$ cat config.mk
export PLATFORM = ihp-sg13g2
export DESIGN_NAME = dcache_2way_flat
export DESIGN_NICKNAME = d
export VERILOG_FILES = /design/src/rtl/dcache_2way_if.sv /design/src/rtl/dcache_2way.sv /design/src/flat_wrapper.sv
export SDC_FILE = /design/constraint.sdc
export NUM_CORES = 1
export LEC_CHECK = 0
export ABC_AREA = 1
export BUFFER_PORTS_ARGS = -buffer_cell sg13g2_buf_4
export CAP_MARGIN = 30
export CORE_MARGIN = 22
export CORE_UTILIZATION = 60
export CTS_CLUSTER_DIAMETER = 200
export DETAILED_ROUTE_END_ITERATION = 12
export GPL_ROUTABILITY_DRIVEN = 1
export PLACE_DENSITY = 0.82
export SYNTH_ARGS = -nofsm -noshare
export SYNTH_HDL_FRONTEND = slang
export SYNTH_SLANG_ARGS = --single-unit
$ cat constraint.sdc
create_clock -name clock -period 2.6 [get_ports clock]
set_input_delay 0.52 -clock clock [delete_from_list [all_inputs] [get_ports clock]]
set_output_delay 0.52 -clock clock [all_outputs]
set_load 0.01 [all_outputs]
$ cat src/rtl/dcache_2way_if.sv
// dcache_2way_if: bus bundle between the processor datapath, the data cache
// and main memory.
//   cpu side : cpu_req, cpu_we, fADDR, cpu_wdata (to cache)
//              cpu_rdata, cpu_ready, cpu_hit     (from cache)
//   mem side : mem_req, mem_we, mem_addr, mem_wdata (from cache)
//              mem_rdata, mem_ack                   (to cache)
// Modports: slave  = the cache's view
//           master = the environment's view (processor + memory)
interface dcache_2way_if #(
    parameter int DATA_W = 16,
    parameter int ADDR_W = 6
);
    logic              cpu_req;
    logic              cpu_we;
    logic [ADDR_W-1:0] fADDR;
    logic [DATA_W-1:0] cpu_wdata;
    logic [DATA_W-1:0] cpu_rdata;
    logic              cpu_ready;
    logic              cpu_hit;
    logic              mem_req;
    logic              mem_we;
    logic [ADDR_W-1:0] mem_addr;
    logic [DATA_W-1:0] mem_wdata;
    logic [DATA_W-1:0] mem_rdata;
    logic              mem_ack;

    modport slave (
        input  cpu_req, cpu_we, fADDR, cpu_wdata, mem_rdata, mem_ack,
        output cpu_rdata, cpu_ready, cpu_hit, mem_req, mem_we, mem_addr, mem_wdata
    );

    modport master (
        output cpu_req, cpu_we, fADDR, cpu_wdata, mem_rdata, mem_ack,
        input  cpu_rdata, cpu_ready, cpu_hit, mem_req, mem_we, mem_addr, mem_wdata
    );
endinterface

$ cat src/rtl/dcache_2way.sv
// dcache_2way: 2-way set-associative data cache, 4 sets, one word per line,
// write-back / write-allocate, 1-bit LRU per set.
// Ports:
//   clock - single rising-edge clock
//   reset - asynchronous, active-high; clears V/D/LRU bits, outputs and FSM
//           (tag and data arrays keep their contents)
//   bus   - dcache_2way_if.slave: cpu request/response and memory req/ack
// Flow: IDLE latches the request, COMPARE looks up both ways. A miss picks a
// victim, optionally writes it back (WRITEBACK), fetches the line
// (ALLOCATE) and returns to COMPARE, which then always hits and performs
// the access. DONE pulses cpu_ready for one cycle.
module dcache_2way #(
    parameter int DATA_W = 16,
    parameter int ADDR_W = 6,
    parameter int IDX_W  = 2
) (
    input  logic clock,
    input  logic reset,
    dcache_2way_if.slave bus
);
    localparam int TAG_W = ADDR_W - IDX_W;
    localparam int SETS  = 1 << IDX_W;

    typedef enum logic [2:0] {
        IDLE,
        COMPARE,
        WRITEBACK,
        ALLOCATE,
        DONE
    } state_t;

    state_t state_reg, state_next;

    // latched request
    logic [ADDR_W-1:0] addr_reg, addr_next;
    logic              we_reg, we_next;
    logic [DATA_W-1:0] wdata_reg, wdata_next;
    logic              miss_reg, miss_next;
    logic              victim_reg, victim_next;

    // registered outputs
    logic [DATA_W-1:0] rdata_reg, rdata_next;
    logic              hit_out_reg, hit_out_next;
    logic              mem_req_reg, mem_req_next;
    logic              mem_we_reg, mem_we_next;
    logic [ADDR_W-1:0] mem_addr_reg, mem_addr_next;
    logic [DATA_W-1:0] mem_wdata_reg, mem_wdata_next;

    // line state bits, indexed [way][set]
    logic [1:0][SETS-1:0] valid_reg, valid_next;
    logic [1:0][SETS-1:0] dirty_reg, dirty_next;
    // lru_reg[set] names the way to evict next
    logic [SETS-1:0]      lru_reg, lru_next;

    logic [IDX_W-1:0] idx;
    logic [TAG_W-1:0] tag;
    assign idx = addr_reg[IDX_W-1:0];
    assign tag = addr_reg[ADDR_W-1:IDX_W];

    logic [TAG_W-1:0]  way_tag  [2];
    logic [DATA_W-1:0] way_data [2];
    logic [1:0]        way_hit;
    logic [1:0]        tag_we;
    logic [1:0]        data_we;
    logic [DATA_W-1:0] data_in;

    genvar gi;
    generate
        for (gi = 0; gi < 2; gi++) begin : g_way
            logic [TAG_W-1:0]  tag_arr  [SETS];
            logic [DATA_W-1:0] data_arr [SETS];

            // Arrays are never reset; only the V bit says whether they matter.
            always_ff @(posedge clock) begin
                if (tag_we[gi]) begin
                    tag_arr[idx] <= tag;
                end
                if (data_we[gi]) begin
                    data_arr[idx] <= data_in;
                end
            end

            assign way_tag[gi]  = tag_arr[idx];
            assign way_data[gi] = data_arr[idx];
            assign way_hit[gi]  = valid_reg[gi][idx] && (way_tag[gi] == tag);
        end
    endgenerate

    logic hit_way;
    logic victim_sel;
    assign hit_way = way_hit[1];
    // Fill invalid ways first (way0 before way1), otherwise evict the LRU way.
    assign victim_sel = !valid_reg[0][idx] ? 1'b0 :
                        (!valid_reg[1][idx] ? 1'b1 : lru_reg[idx]);

    always_ff @(posedge clock or posedge reset) begin
        if (reset) begin
            state_reg     <= IDLE;
            addr_reg      <= '0;
            we_reg        <= 1'b0;
            wdata_reg     <= '0;
            miss_reg      <= 1'b0;
            victim_reg    <= 1'b0;
            rdata_reg     <= '0;
            hit_out_reg   <= 1'b0;
            mem_req_reg   <= 1'b0;
            mem_we_reg    <= 1'b0;
            mem_addr_reg  <= '0;
            mem_wdata_reg <= '0;
            valid_reg     <= '0;
            dirty_reg     <= '0;
            lru_reg       <= '0;
        end else begin
            state_reg     <= state_next;
            addr_reg      <= addr_next;
            we_reg        <= we_next;
            wdata_reg     <= wdata_next;
            miss_reg      <= miss_next;
            victim_reg    <= victim_next;
            rdata_reg     <= rdata_next;
            hit_out_reg   <= hit_out_next;
            mem_req_reg   <= mem_req_next;
            mem_we_reg    <= mem_we_next;
            mem_addr_reg  <= mem_addr_next;
            mem_wdata_reg <= mem_wdata_next;
            valid_reg     <= valid_next;
            dirty_reg     <= dirty_next;
            lru_reg       <= lru_next;
        end
    end

    always_comb begin
        state_next     = state_reg;
        addr_next      = addr_reg;
        we_next        = we_reg;
        wdata_next     = wdata_reg;
        miss_next      = miss_reg;
        victim_next    = victim_reg;
        rdata_next     = rdata_reg;
        hit_out_next   = hit_out_reg;
        mem_req_next   = mem_req_reg;
        mem_we_next    = mem_we_reg;
        mem_addr_next  = mem_addr_reg;
        mem_wdata_next = mem_wdata_reg;
        valid_next     = valid_reg;
        dirty_next     = dirty_reg;
        lru_next       = lru_reg;
        tag_we         = 2'b00;
        data_we        = 2'b00;
        data_in        = wdata_reg;

        case (state_reg)
            IDLE: begin
                if (bus.cpu_req) begin
                    addr_next  = bus.fADDR;
                    we_next    = bus.cpu_we;
                    wdata_next = bus.cpu_wdata;
                    miss_next  = 1'b0;
                    state_next = COMPARE;
                end
            end

            COMPARE: begin
                if (|way_hit) begin
                    if (we_reg) begin
                        data_we[hit_way]         = 1'b1;
                        data_in                  = wdata_reg;
                        dirty_next[hit_way][idx] = 1'b1;
                    end else begin
                        rdata_next = way_data[hit_way];
                    end
                    lru_next[idx] = ~hit_way;
                    hit_out_next  = ~miss_reg;
                    state_next    = DONE;
                end else begin
                    miss_next    = 1'b1;
                    victim_next  = victim_sel;
                    mem_req_next = 1'b1;
                    if (valid_reg[victim_sel][idx] && dirty_reg[victim_sel][idx]) begin
                        mem_addr_next  = {way_tag[victim_sel], idx};
                        mem_wdata_next = way_data[victim_sel];
                        mem_we_next    = 1'b1;
                        state_next     = WRITEBACK;
                    end else begin
                        mem_addr_next = addr_reg;
                        mem_we_next   = 1'b0;
                        state_next    = ALLOCATE;
                    end
                end
            end

            WRITEBACK: begin
                if (mem_req_reg && bus.mem_ack) begin
                    dirty_next[victim_reg][idx] = 1'b0;
                    // The fetch is a separate transaction: mem_req drops for
                    // one cycle and ALLOCATE re-raises it with the new address.
                    mem_req_next  = 1'b0;
                    mem_addr_next = addr_reg;
                    mem_we_next   = 1'b0;
                    state_next    = ALLOCATE;
                end
            end

            ALLOCATE: begin
                if (!mem_req_reg) begin
                    mem_req_next = 1'b1;
                end else if (bus.mem_ack) begin
                    data_we[victim_reg]         = 1'b1;
                    tag_we[victim_reg]          = 1'b1;
                    data_in                     = bus.mem_rdata;
                    valid_next[victim_reg][idx] = 1'b1;
                    dirty_next[victim_reg][idx] = 1'b0;
                    mem_req_next                = 1'b0;
                    state_next                  = COMPARE;
                end
            end

            DONE: begin
                state_next = IDLE;
            end

            default: begin
                state_next = IDLE;
            end
        endcase
    end

    assign bus.cpu_rdata = rdata_reg;
    assign bus.cpu_ready = (state_reg == DONE);
    assign bus.cpu_hit   = hit_out_reg;
    assign bus.mem_req   = mem_req_reg;
    assign bus.mem_we    = mem_we_reg;
    assign bus.mem_addr  = mem_addr_reg;
    assign bus.mem_wdata = mem_wdata_reg;
endmodule

$ cat src/flat_wrapper.sv
// flat-port wrapper written by rule: the top's interface ports become plain ports
module dcache_2way_flat 
#(
    parameter int DATA_W = 16,
    parameter int ADDR_W = 6,
    parameter int IDX_W  = 2
)
  (clock, reset, bus_cpu_req, bus_cpu_we, bus_fADDR, bus_cpu_wdata, bus_mem_rdata, bus_mem_ack, bus_cpu_rdata, bus_cpu_ready, bus_cpu_hit, bus_mem_req, bus_mem_we, bus_mem_addr, bus_mem_wdata);
  dcache_2way_if #(.DATA_W(DATA_W), .ADDR_W(ADDR_W)) bus_i ();
  input  logic clock;
  input  logic reset;
  input wire logic [$bits(bus_i.cpu_req)-1:0] bus_cpu_req;
  input wire logic [$bits(bus_i.cpu_we)-1:0] bus_cpu_we;
  input wire logic [$bits(bus_i.fADDR)-1:0] bus_fADDR;
  input wire logic [$bits(bus_i.cpu_wdata)-1:0] bus_cpu_wdata;
  input wire logic [$bits(bus_i.mem_rdata)-1:0] bus_mem_rdata;
  input wire logic [$bits(bus_i.mem_ack)-1:0] bus_mem_ack;
  output wire logic [$bits(bus_i.cpu_rdata)-1:0] bus_cpu_rdata;
  output wire logic [$bits(bus_i.cpu_ready)-1:0] bus_cpu_ready;
  output wire logic [$bits(bus_i.cpu_hit)-1:0] bus_cpu_hit;
  output wire logic [$bits(bus_i.mem_req)-1:0] bus_mem_req;
  output wire logic [$bits(bus_i.mem_we)-1:0] bus_mem_we;
  output wire logic [$bits(bus_i.mem_addr)-1:0] bus_mem_addr;
  output wire logic [$bits(bus_i.mem_wdata)-1:0] bus_mem_wdata;
  assign bus_i.cpu_req = bus_cpu_req;
  assign bus_i.cpu_we = bus_cpu_we;
  assign bus_i.fADDR = bus_fADDR;
  assign bus_i.cpu_wdata = bus_cpu_wdata;
  assign bus_i.mem_rdata = bus_mem_rdata;
  assign bus_i.mem_ack = bus_mem_ack;
  assign bus_cpu_rdata = bus_i.cpu_rdata;
  assign bus_cpu_ready = bus_i.cpu_ready;
  assign bus_cpu_hit = bus_i.cpu_hit;
  assign bus_mem_req = bus_i.mem_req;
  assign bus_mem_we = bus_i.mem_we;
  assign bus_mem_addr = bus_i.mem_addr;
  assign bus_mem_wdata = bus_i.mem_wdata;
  dcache_2way #(.DATA_W(DATA_W), .ADDR_W(ADDR_W), .IDX_W(IDX_W)) u_core (.clock(clock), .reset(reset), .bus(bus_i));
endmodule
### After elaboration in Yosys (flattened, before gate mapping)

Memory sizes are Yosys's and may differ from the RTL's.
Cells that the tools add are included.
Widths: inputs -> output; s select.

| storage, ports and cells | value |
|---|---|
| latch bits | 0 |
| memories kept | 4 |
| bits in read-only memories | 0 |
| bits in registers | 89 |
| output and inout port bits | 42 |
| RAM bits | 160 |

Memory list:

| name | words | width | rd ports | clocked after Yosys merged registers in | wr ports | line | source |
|---|---|---|---|---|---|---|---|
| u_core.g_way[0].data_arr | 4 | 16 | 1 | 0 | 1 | dcache_2way.sv:71 | `logic [DATA_W-1:0] data_arr [SETS];` |
| u_core.g_way[1].data_arr | 4 | 16 | 1 | 0 | 1 | dcache_2way.sv:71 |  |
| u_core.g_way[0].tag_arr | 4 | 4 | 1 | 0 | 1 | dcache_2way.sv:70 | `logic [TAG_W-1:0] tag_arr [SETS];` |
| u_core.g_way[1].tag_arr | 4 | 4 | 1 | 0 | 1 | dcache_2way.sv:70 |  |

| cells by class | value |
|---|---|
| $lt $le $gt $ge | 9 |
| bitwise gates (word level) | 10 |
| shifts and indexed selects | 0 |
| muxes and demuxes | 80 |
| reduce and logical (&&, ||, !) cells | 23 |
| multipliers | 0 |
| divide/modulo/power cells | 0 |
| equal/unequal tests | 13 |
| $add $sub $neg | 0 |

Operator list:

| operator | count |
|---|---|
| $mux 16 | 9 |
| $mux 8 | 5 |
| $mux 4 | 9 |
| $mux 1 | 26 |
| $pmux 8 s3 | 1 |
| $mux 6 | 3 |
| $reduce_and 3->1 | 6 |
| $or 8x8->8 | 2 |
| $mux 3 | 5 |
| $pmux 3 s4 | 1 |
| $pmux 6 s2 | 1 |
| $bmux 1 s2 | 5 |
| $mux 2 | 5 |
| $and 8x8->8 | 1 |
| $demux 4 s1 | 2 |
| $eq 4x4->1 | 2 |
| $ne 2x1->1 const B | 4 |
| $not 8->8 | 1 |
| $logic_and 1x1->1 | 7 |
| $eq 3x2->1 const B | 2 |
| $lt 1x2->1 const B | 3 |
| $ne 2x2->1 const B | 3 |
| $reduce_and 2->1 | 3 |
| $reduce_and 6->1 | 1 |
| 19 further kinds | 28 |

### Logic depth before layout (Yosys ltp)

Gate-level depths: netlist of run 1.

| logic depth | value |
|---|---|
| depth after elaboration | 12 |
| mapped depth | 18 |
| gate-level depth less buffers | 15 |

### Worst setup path before layout of run 1

OpenSTA, ideal clock, no wires.

| path | value |
|---|---|
| path kind | in2reg |
| start | input bus_mem_ack |
| end | memory u_core.g_way[0].data_arr[0][0] |
| stages on the path | 7 |
| library setup time | 119 ps |
| slack | 1044 ps |
| required time | 2481 ps |
| arrival | 1437 ps |
| path buffers | 2 |
| cell sequence | nand2_1 > nor3_1 > buf_1 > mux2_1 > buf_1 > nand3_1 > nand2_1 |

| between the ends | value |
|---|---|
| word-level cells in the longest chain between the ends | 5 |

RTL lines:

| element | line | source |
|---|---|---|
| start, declared | flat_wrapper.sv:17 | `input wire logic [$bits(bus_i.mem_ack)-1:0] bus_mem_ack;` |
| $mux 2 | dcache_2way.sv:207 | `end else if (bus.mem_ack) begin` |
| $mux 2 | dcache_2way.sv:205 | `if (!mem_req_reg) begin` |
| $pmux 2 s2 | dcache_2way.sv:152 | `case (state_reg)` |
| $mux 1 | dcache_2way.sv:78 | `if (data_we[gi]) begin` |
| $mux 1 (not written as such) | dcache_2way.sv:79 | `data_arr[idx] <= data_in;` |
| end, declared | dcache_2way.sv:71 |  |

Several ways; a longest one is shown, not always the timed one.

### Worst setup path in the final report of run 1

| path | value |
|---|---|
| start | register u_core.addr_reg[0] |
| end | register u_core.rdata_reg[0] (netlist: u_core.bus.cpu_rdata[0]) |

| between the ends | value |
|---|---|
| word-level cells in the longest chain between the ends | 7 |

RTL lines:

| element | line | source |
|---|---|---|
| start, declared | dcache_2way.sv:35 | `logic [ADDR_W-1:0] addr_reg, addr_next;` |
| start signal, assigned | dcache_2way.sv:115 | `addr_reg <= addr_next;` |
| $mem_v2 4x4 / $bmux 1 s2 (equally long branches) | - |  |
| $eq 4x4->1 / $mux 1 (equally long branches) | dcache_2way.sv:85 | `assign way_hit[gi] = valid_reg[gi][idx] && (way_tag[gi] == tag);` |
| $logic_and 1x1->1 | dcache_2way.sv:85 |  |
| $not 1->2 (not written as such) | dcache_2way.sv:170 | `rdata_next = way_data[hit_way];` |
| $mux 16 (not written as such) (3 in series) | dcache_2way.sv:170 |  |
| end signal, assigned | dcache_2way.sv:120 | `rdata_reg <= rdata_next;` |
| end, declared | dcache_2way.sv:42 | `logic [DATA_W-1:0] rdata_reg, rdata_next;` |

Several ways; a longest one is shown, not always the timed one. The select of a mux whose other input is x is not followed.
A chain may end at the register's enable or synchronous reset.

==> reports/qor.yml, run 1 <==
floorplan:
  die_width_um: 239
  dieArea_mm2: 0.0572
  core_area_mm2: 0.0376
  row_count: 51
  taps: 0
  ios: 85
  die_h_um: 239
  start_util_pct: 60.8
sta:
  drv_fanout: 0
  rsz0062_at_grt: "no"
  fin_setup_tns_ns: 0
  setup_viol: 0
  max_freq_mhz: 432
  final_max_slew_viol_count: 0
  post-route-period-util_pct: 89.1
  layout_setup_ws_ns: 0.283
  hold_violations: 0
  tightestPinTransition_ns: 0.620
  clock_skew_ns: 0.00855
  period_minus_slack_ns: 2.32
  maxSlewHeadroom_pct: 75.3
cells_and_area:
  drive_gt1_share_pct: 11.2
  largestRegisters: "u_core.g_way.data_arr (128), u_core.g_way.tag_arr (32)"
  top_register: "u_core.g_way.data_arr"
  diodes: 0
  syn2layout_area_growth_pct: 17.2
  num-nets-final: 1795
  largest_reg_flops: 128
placement:
  io_buffer_count: 84
  finalWeightedCongestion: 0.547
  post-place-ws_ns: 0.342
  hpwl_mm: 35.7
setup_path:
  path_class: "flop to flop"
  cp-start-kind: "flop"
  end_kind: "flop"
  arrival_ns: 2.48
  critPathRequiredTime_ns: 2.77
  worstPathMaxFanout: 8
synthesis:
  synth_top_area_cell: "dfrbpq_1"
  yosysUniqueCellTypes: 27
  avgSynthCellArea_um2: 16.1
  seq_area_frac_synth_pct: 53.4
  yosys_warnings: 1
  synth_area_leaders: "dfrbpq_1, nand2_1, nand3_1"
  syn_area_mm2: 0.0228
  yosysTopAreaCellShare_pct: 53.4
  synth-seq-cells: 249
  synth_cells: 1421
grt:
  grt_pass1_wl_mm: 72.7
  antenna_found_initial: 0
  grt_remaining_overflow: 0
  grt_util_all_layers_pct: 10.6
  first_global_vias: 10800
  grt_max_degree: 9
clocking:
  postCtsSetupBuffers: 0
  clk_path_buf_depth: 3
  cts_sinks: 249
  cts_tree: "built"
  hold_buffers: 0
  clk_pin_slew_ns: 0.03
  ctsHtreeMaxLevel: 3
  cts_inserted_buffers: 41
  cts_root_buffer: "buf_8"
  clk_latency_ns: 0.29
  cts_resized: 0
power_and_ir_drop:
  ir_drop_uv: 13700
  static-leakage-power_nw: 853
  powerDensity_mw_per_mm2: 592
detailed_routing:
  drt_iter0_drc: 766
  routed_wirelength_mm: 46.2
  drt_pre_antenna_iters: 5
  wl_per_cell_um: 26.4
  wl_metal2_mm: 22.0
  drc: 0
  wl_metal3_mm: 21.8
  vias_per_cell: 6.05
  vias: 10600
  route.metal4.wl_mm: 2.29
  ant_nets: 0
worst_hold_path:
  hp-class: "flop to flop"
run:
  drv_cap: 0
run_status:
  outcome: "complete, no violations"
-- synth_stat cells --
library cell and instances:
buf_8 21, a22oi_1 83, nor2b_1 15, nand2_1 463, inv_1 28, nor2_1 57, buf_1 69, o21ai_1 71
nand2_2 17, nand3_1 166, nor2b_2 1, buf_16 2, mux2_1 33, tiehi 1, nand2b_1 13, inv_4 2
nor3_1 8, dfrbpq_1 249, nor2_2 19, nand3b_1 16, buf_2 8, buf_4 17, inv_8 2, a21oi_1 23
a21oi_2 14, and2_1 18, xnor2_1 5
-- cell type report --
type	count	area (um^2)
Clock buffer	42	1710
Clock inverter	1	5.44
Fill cell	1700	10800
Inverter	32	210
Multi-Input combinational cell	1022	9010
Sequential cell	249	12200
Tie cell	160	1160
Timing Repair Buffer	246	2460
-- critical path, stage by stage (launching register included) --
cell and delay [ns]:
dfrbpq_1 0.27, nor2_2 0.15, buf_1 0.22, buf_1 0.22
a22oi_1 0.13, nand2_2 0.09, nor2b_2 0.13, nand3_1 0.15
nand2_1 0.09, nand2_2 0.06, nor2_2 0.18, buf_2 0.13
buf_1 0.24, nor2_2 0.09, a21oi_2 0.06
-- through the flow --
stage | std cells | hold slack (ns) | util [%] | total power (W) | area, um^2
after detailed placement | 1709 | 0.277 | 66.6 | 0.0126 | 25000
after global placement | 1707 | 0.262 | 66.6 | 0.0124 | 25000
after CTS | 1752 | 0.284 | 71.2 | 0.0158 | 26800
after global routing | 1752 | 0.292 | 71.2 | 0.0166 | 26800
after floorplan | 1580 | 0.257 | - | 0.0111 | 24000
final | 1752 | 0.283 | 71.2 | 0.0158 | 26800
-- power breakdown --
part | switching (W) | total (W) | internal [W]
Sequential | 0.000634 | 0.00802 | 0.00739
Combinational | 0.00292 | 0.00462 | 0.00169
Clock | 0.00111 | 0.00320 | 0.00210
Total | 0.00466 | 0.0158 | 0.0112
-- placed cells by master (no fill, tap or decap), types with 10 or more instances in the layout --
cell,n
buf_2,10
nand2_1,463
nor2b_1,15
mux2_1,33
a21oi_1,23
nand3b_1,16
nor2_1,57
a22oi_1,83
dfrbpq_1,249
o21ai_1,71
a21oi_2,14
nand2_2,17
tiehi,160
and2_1,18
buf_1,147
nand2b_1,13
buf_16,33
nand3_1,166
buf_4,88
buf_8,10
inv_1,29
nor2_2,19
-- worst paths after layout --
| check | start | endpoint | slack [ns] | depth (start not counted) |
|---|---|---|---|---|
| worst max-delay path | u_core.addr_reg[0]$_DFFE_PP0P_ | u_core.bus.cpu_rdata[0]$_DFFE_PP0P_ | 0.28 | 14 |
| worst min-delay path | u_core.miss_reg$_DFFE_PP0P_ | u_core.bus.cpu_hit$_DFFE_PP0P_ | 0.28 | 1 |
| worst max register to register | u_core.addr_reg[0]$_DFFE_PP0P_ | u_core.bus.cpu_rdata[0]$_DFFE_PP0P_ | 0.28 | 14 |
| worst min register to register | u_core.miss_reg$_DFFE_PP0P_ | u_core.bus.cpu_hit$_DFFE_PP0P_ | 0.28 | 1 |
| max in group asynchronous | reset | u_core.lru_reg[0]$_DFFE_PP0P_ | 1.47 | 4 |
| min in group asynchronous | reset | u_core.wdata_reg[12]$_DFFE_PP0P_ | 0.79 | 3 |
-- cell families after synthesis --
| group | share of synthesized area, % |
|---|---|
| and+or+nand+nor | 27.9 |
| DFF | 53.4 |
| AOI/OAI and AO/OA | 8.57 |
| buffers and inverters | 7.08 |
| muxes | 2.62 |
| xor gates and xnor gates | 0.318 |
| other | 0.0318 |
-- metal layers --
metal   up-vias  GRT usage, %  share of wire, %
Metal1     5415             -                 -
Metal2     4810          25.1                48
Metal3      367          17.8                47
Metal4        7         0.426               5.0
Metal5        -             0             0.063
(Power assumes the default switching activity.)
==> inputs of run 2 (changes only) <==
- BUFFER_PORTS_ARGS: -buffer_cell sg13g2_buf_4 -> -buffer_cell sg13g2_buf_2
- CTS_BUF_LIST: default -> sg13g2_buf_16
==> reports/qor.yml, run 2 (synthesized netlist as in run 1, its figures left out) <==
run_status:
  outcome: "complete, no violations"
placement:
  io_buffer_count: 84  # unchanged
  hpwl_mm: 34.6  # -3.2%
  post-place-ws_ns: 0.192  # -0.150 ns
  dp_cells: 1708  # -0.059%
  finalWeightedCongestion: 0.551  # +0.66%
sta:
  layout_setup_ws_ns: 0.233  # -0.0503 ns
  period_minus_slack_ns: 2.37  # +0.0503 ns
  rsz0062_at_grt: "no"
  hold_violations: 0  # unchanged
  setup_viol: 0  # unchanged
  final_max_slew_viol_count: 0  # unchanged
  drv_fanout: 0  # unchanged
  fin_setup_tns_ns: 0  # unchanged
  max_freq_mhz: 422  # -2.1%
  maxSlewHeadroom_pct: 76.8  # +1.5 points
  clock_skew_ns: 0.00890  # +0.000352 ns
  post-route-period-util_pct: 91.1  # +1.9 points
  tightestPinTransition_ns: 0.581  # -0.0383 ns
cells_and_area:
  nFillCells: 1735  # +2.1%
  syn2layout_area_growth_pct: 16.0
  largest_reg_flops: 128  # unchanged
  largestRegisters: "u_core.g_way.data_arr (128), u_core.g_way.tag_arr (32)"
  diodes: 0  # unchanged
  top_register: "u_core.g_way.data_arr"
  final_cells: 1753  # +0.057%
  drive_gt1_share_pct: 10.7  # -0.46 points
  layout_common_cells: "nand2_1, dfrbpq_1, nand3_1, tiehi, buf_1"
  layout_commonest_cell: "nand2_1"
  num-nets-final: 1796  # +0.056%
floorplan:
  die_width_um: 239  # unchanged
  dieArea_mm2: 0.0572  # unchanged
  taps: 0  # unchanged
  ios: 85  # unchanged
  die_h_um: 239  # unchanged
  start_util_pct: 60.8  # unchanged
  core_area_mm2: 0.0376  # unchanged
  row_count: 51  # unchanged
detailed_routing:
  vias_per_cell: 5.93  # -2.0%
  route.metal4.wl_mm: 1.39  # -39%
  ant_nets: 0  # unchanged
  drt_pre_antenna_iters: 4  # -1
  drt_iter0_drc: 632  # -17%
  drc: 0  # unchanged
  vias: 10400  # -1.9%
  wl_per_cell_um: 25.6  # -2.7%
  wl_metal3_mm: 21.5  # -1.7%
  wl_metal2_mm: 22.0  # +0.12%
  routed_wirelength_mm: 44.9  # -2.7%
setup_path:
  cp-start-kind: "flop"
  crit_chain: "nor2_2 -> buf_1 -> buf_1 -> nand2_1 -> nand2_1 -> nor2_2 -> xnor2_1 -> nand3_1 -> nor3_1 -> nand2_1 -> nand2_1 -> buf_1 -> buf_1 -> nand3_1 -> nand2_1"
  end_kind: "flop"
  path_buf_inv: 4  # unchanged
  worstPathMaxFanout: 8  # unchanged
  arrival_ns: 2.50  # +0.02 ns
  crit_slowest_cell: "dfrbpq_1"
  slowest_delay_ns: 0.28  # about the same
  worst_path_most_repeated_cell: "nand2_1"
  path_class: "flop to flop"
  critical-path-top-delay-family: "simple AND/OR/NAND/NOR gates"
  critPathRequiredTime_ns: 2.73  # -0.04 ns
clocking:
  clk_pin_slew_ns: 0.02  # about the same
  cts_sinks: 249  # unchanged
  cts_tree: "built"
  clk_latency_ns: 0.25  # -0.04 ns
  cts_inserted_buffers: 41  # unchanged
  hold_buffers: 0  # unchanged
  cts_root_buffer: "buf_16"
  ctsHtreeMaxLevel: 3  # unchanged
  cts_resized: 0  # unchanged
  clk_path_buf_depth: 3  # unchanged
grt:
  first_global_vias: 10600  # -1.4%
  grt_util_all_layers_pct: 10.3  # -0.26 points
  grt_pass1_wl_mm: 70.8  # -2.6%
  antenna_found_initial: 0  # unchanged
  grt_remaining_overflow: 0  # unchanged
  grt_max_degree: 9  # unchanged
power_and_ir_drop:
  static-leakage-power_nw: 854  # +0.17%
  ir_drop_uv: 15000  # +9.4%
  powerDensity_mw_per_mm2: 602  # +1.7%
worst_hold_path:
  hp-class: "flop to flop"
run:
  drv_cap: 0  # unchanged
run 2: cell types whose count changed in the layout (fill, tap and decap cells not counted):
cell	delta
buf_4	-86
buf_2	+78
buf_1	+9
buf_16	+9
buf_8	-9
run 2: final timing paths:
path	from	endpoint	slack [ns]	cells after the start
min in group asynchronous	reset	u_core.bus.mem_addr[3]$_DFFE_PP0P_	0.56	2
max reg2reg	u_core.addr_reg[1]$_DFFE_PP0P_	u_core.g_way[0].data_arr[1][10]$_DFFE_PP_	0.23	15
max	u_core.addr_reg[1]$_DFFE_PP0P_	u_core.g_way[0].data_arr[1][10]$_DFFE_PP_	0.23	15
max in group asynchronous	reset	u_core.bus.cpu_rdata[13]$_DFFE_PP0P_	1.47	4
min reg2reg	u_core.valid_reg[0]$_DFFE_PP0P_	u_core.valid_reg[0]$_DFFE_PP0P_	0.28	1
min	u_core.valid_reg[0]$_DFFE_PP0P_	u_core.valid_reg[0]$_DFFE_PP0P_	0.28	1
run 2: report_power, final:
group / total (W) / switching, W / internal, W
registers: 0.00801 / 0.000626 / 0.00739
logic: 0.00444 / 0.00286 / 0.00157
clock network: 0.00349 / 0.00114 / 0.00235
run 2: final cells by class:
cell class,instances,area (um^2),share of cell area [%]
multi-input cells,1022,9010,34.0
flip-flops and latches,249,12200,46.1
tie cells,160,1160,4.39
clock buffers,42,1910,7.20
repair buffers,247,1980,7.49
clock inverters,1,5.44,0.0206
inverters,32,210,0.795
run 2: worst register-to-register path, delay by kind of cell (launching register included):
kind | cells | stage delay [ns]
simple gates | 10 | 1.02
buf+inv | 4 | 0.85
flops | 1 | 0.28
xor+xnor | 1 | 0.09
run 2: timing repair:
| item | 4_1_cts | 5_1_grt |
|---|---|---|
| hold endpoints to repair | 0 | 0 |
| setup buffers | 0 | 2 |
| endpoints found under the setup margin | 0 | 14 |
run 2: per-layer routing:
metal / share of wire, % / vias up / GRT usage, %
Metal5: 0.056 / - / 0
Metal4: 3.1 / 3 / 0.0533
Metal3: 48 / 273 / 17.8
Metal2: 49 / 4703 / 24.2
Metal1: - / 5414 / -
run 2: per-stage QoR:
stage	utilization (%)	hold slack, ns	area, um^2	total power [W]
after floorplan	-	0.257	24000	0.0111
after global placement	65.3	0.266	24500	0.0122
after detailed placement	65.3	0.276	24500	0.0124
after CTS	70.4	0.282	26500	0.0159
after global routing	70.5	0.293	26500	0.0167
final	70.5	0.284	26500	0.0159
==> inputs of run 3 (changes only) <==
- GPL_TIMING_DRIVEN: default -> 0
==> reports/qor.yml, run 3 (synthesized netlist as in run 1, its figures left out) <==
grt:
  grt_pass1_wl_mm: 78.7  # +11%
  grt_remaining_overflow: 0  # unchanged
  first_global_vias: 10900  # +2.4%
  grt_max_degree: 9  # unchanged
  antenna_found_initial: 0  # unchanged
  grt_util_all_layers_pct: 11.8  # +1.5 points
clocking:
  hold_buffers: 0  # unchanged
  clk_path_buf_depth: 3  # unchanged
  clk_pin_slew_ns: 0.02  # about the same
  cts_sinks: 249  # unchanged
  cts_tree: "built"
  cts_inserted_buffers: 41  # unchanged
  ctsHtreeMaxLevel: 3  # unchanged
  clk_latency_ns: 0.26  # about the same
  cts_root_buffer: "buf_16"
floorplan:
  ios: 85  # unchanged
  start_util_pct: 60.8  # unchanged
  core_area_mm2: 0.0376  # unchanged
  row_count: 51  # unchanged
  taps: 0  # unchanged
  die_h_um: 239  # unchanged
  dieArea_mm2: 0.0572  # unchanged
  die_width_um: 239  # unchanged
placement:
  io_buffer_count: 84  # unchanged
  finalWeightedCongestion: 0.544  # -1.2%
  post-place-ws_ns: -0.0340  # -0.226 ns
  hpwl_mm: 40.6  # +18%
  dp_cells: 1772  # +3.7%
sta:
  maxSlewHeadroom_pct: 80.2  # +3.3 points
  drv_fanout: 0  # unchanged
  tightestPinTransition_ns: 0.497  # -0.0839 ns
  layout_setup_ws_ns: 0.187  # -0.0455 ns
  max_freq_mhz: 414  # -1.9%
  hold_violations: 0  # unchanged
  final_max_slew_viol_count: 0  # unchanged
  rsz0062_at_grt: "no"
  setup_viol: 0  # unchanged
  post-route-period-util_pct: 92.8  # +1.7 points
  period_minus_slack_ns: 2.41  # +0.0455 ns
  clock_skew_ns: 0.0142  # +0.00528 ns
power_and_ir_drop:
  combPwrFrac_pct: 31.3  # +3.5 points
  ir_drop_uv: 20400  # +35%
  powerDensity_mw_per_mm2: 607  # +0.71%
  power_switching_w: 0.00501  # +8.2%
  clkPwrFrac_pct: 21.0  # -0.9 points
  switching_share_pct: 30.1  # +1.0 points
  static-leakage-power_nw: 811  # -5.0%
  p_total_w: 0.0167  # +4.6%
  p_int_w: 0.0117  # +3.1%
  seqPwrFrac_pct: 47.7  # -2.6 points
setup_path:
  reg2reg_depth: 19  # +4
  path_class: "flop to flop"
  arrival_ns: 2.55  # +0.05 ns
  critPathRequiredTime_ns: 2.74  # about the same
  cp-start-kind: "flop"
  worstPathMaxFanout: 8  # unchanged
  slowest_delay_ns: 0.21  # -0.07 ns
  crit_slowest_cell: "dfrbpq_1"
  end_kind: "flop"
  crit_chain: "buf_16 -> nor2_2 -> buf_8 -> buf_2 -> nand2_1 -> nand2_1 -> nor2_1 -> xnor2_1 -> nor2_1 -> nand3_1 -> buf_4 -> o21ai_1 -> buf_4 -> buf_8 -> buf_2 -> buf_8 -> buf_1 -> nand3_1 -> nand2_1"
detailed_routing:
  drc: 0  # unchanged
  wl_per_cell_um: 28.4  # +11%
  drt_iter0_drc: 710  # +12%
  ant_nets: 0  # unchanged
  drt_pre_antenna_iters: 5  # +1
  routed_wirelength_mm: 51.7  # +15%
  vias: 11000  # +6.1%
  vias_per_cell: 6.07  # +2.4%
cells_and_area:
  largestRegisters: "u_core.g_way.data_arr (128), u_core.g_way.tag_arr (32)"
  num-nets-final: 1860  # +3.6%
  final_cells: 1817  # +3.7%
  layout_commonest_cell: "nand2_1"
  largest_reg_flops: 128  # unchanged
  final_util_pct: 73.2  # +2.7 points
  syn2layout_area_growth_pct: 20.4
  top_register: "u_core.g_way.data_arr"
  diodes: 0  # unchanged
  layout_common_cells: "nand2_1, dfrbpq_1, buf_1, nand3_1, tiehi"
  drive_gt1_share_pct: 13.0  # +2.3 points
run_status:
  outcome: "complete, no violations"
worst_hold_path:
  hp-class: "flop to flop"
  holdPathStages: 1  # unchanged
run:
  drv_cap: 0  # unchanged
-- run 3: cell count changes in the layout (fill, tap and decap cells not counted) --
cell and delta:
buf_16 +2, buf_8 +21, buf_2 +11, buf_4 +15, buf_1 +15
-- run 3: metal layers --
metal / track usage (%) / vias up / routed length (um)
Metal1: - / 5556 / -
Metal2: 28.3 / 5024 / 24700
Metal3: 19.6 / 442 / 23800
Metal4: 0.335 / 5 / 3100
Metal5: 0 / - / 22
-- run 3: per-stage QoR --
stage | setup TNS (ns) | hold slack, ns | instance area, um^2
floorplan | 0 | 0.257 | 24000
global placement | -20.97 | 0.266 | 24700
detailed placement | -0.408 | 0.268 | 25500
CTS | 0 | 0.274 | 27500
global route | 0 | 0.295 | 27500
finish | 0 | 0.273 | 27500
-- run 3: final timing paths --
path | end | slack (ns) | from
max | u_core.g_way[1].data_arr[2][13]$_DFFE_PP_ | 0.19 | u_core.addr_reg[1]$_DFFE_PP0P_
min | u_core.bus.cpu_hit$_DFFE_PP0P_ | 0.27 | u_core.miss_reg$_DFFE_PP0P_
max reg2reg | u_core.g_way[1].data_arr[2][13]$_DFFE_PP_ | 0.19 | u_core.addr_reg[1]$_DFFE_PP0P_
min reg2reg | u_core.bus.cpu_hit$_DFFE_PP0P_ | 0.27 | u_core.miss_reg$_DFFE_PP0P_
max in group asynchronous | u_core.wdata_reg[12]$_DFFE_PP0P_ | 1.18 | reset
min in group asynchronous | u_core.bus.cpu_rdata[5]$_DFFE_PP0P_ | 0.78 | reset
-- run 3: repair_timing --
item	in CTS	in global routing
resized for setup	2	5
setup endpoints to repair	56	109
hold endpoints to repair	0	0
pin swaps	1	0
setup buffers	2	0
-- run 3: power groups by stage --
stage	clock, W	combinational [W]	sequential, W
6_report	0.00350	0.00521	0.00796
5_1_grt	0.00363	0.00571	0.00806
2_1_floorplan	0	0.00327	0.00786
4_1_cts	0.00351	0.00514	0.00795
3_5_place_dp	0	0.00509	0.00798
3_3_place_gp	0	0.00467	0.00794
-- run 3: area by class of cell --
class / count / area, um^2
flip-flops and latches: 249 / 12200
tie cells: 160 / 1160
multi-input cells: 1022 / 9010
clock inverters: 1 / 5.44
inverters: 32 / 210
clock buffers: 42 / 1910
plain buffers: 117 / 1410
repair buffers: 194 / 1590
fillers: 1716 / 10100
-- run 3: worst max-delay path, delay by kind of cell, from the launching register on --
family	cells	cell delay, ns
flip-flops	1	0.21
buffers and inverters	9	1.15
AO/OA/AOI/OAI	1	0.15
XOR/XNOR	1	0.11
AND/OR/NAND/NOR	8	0.67
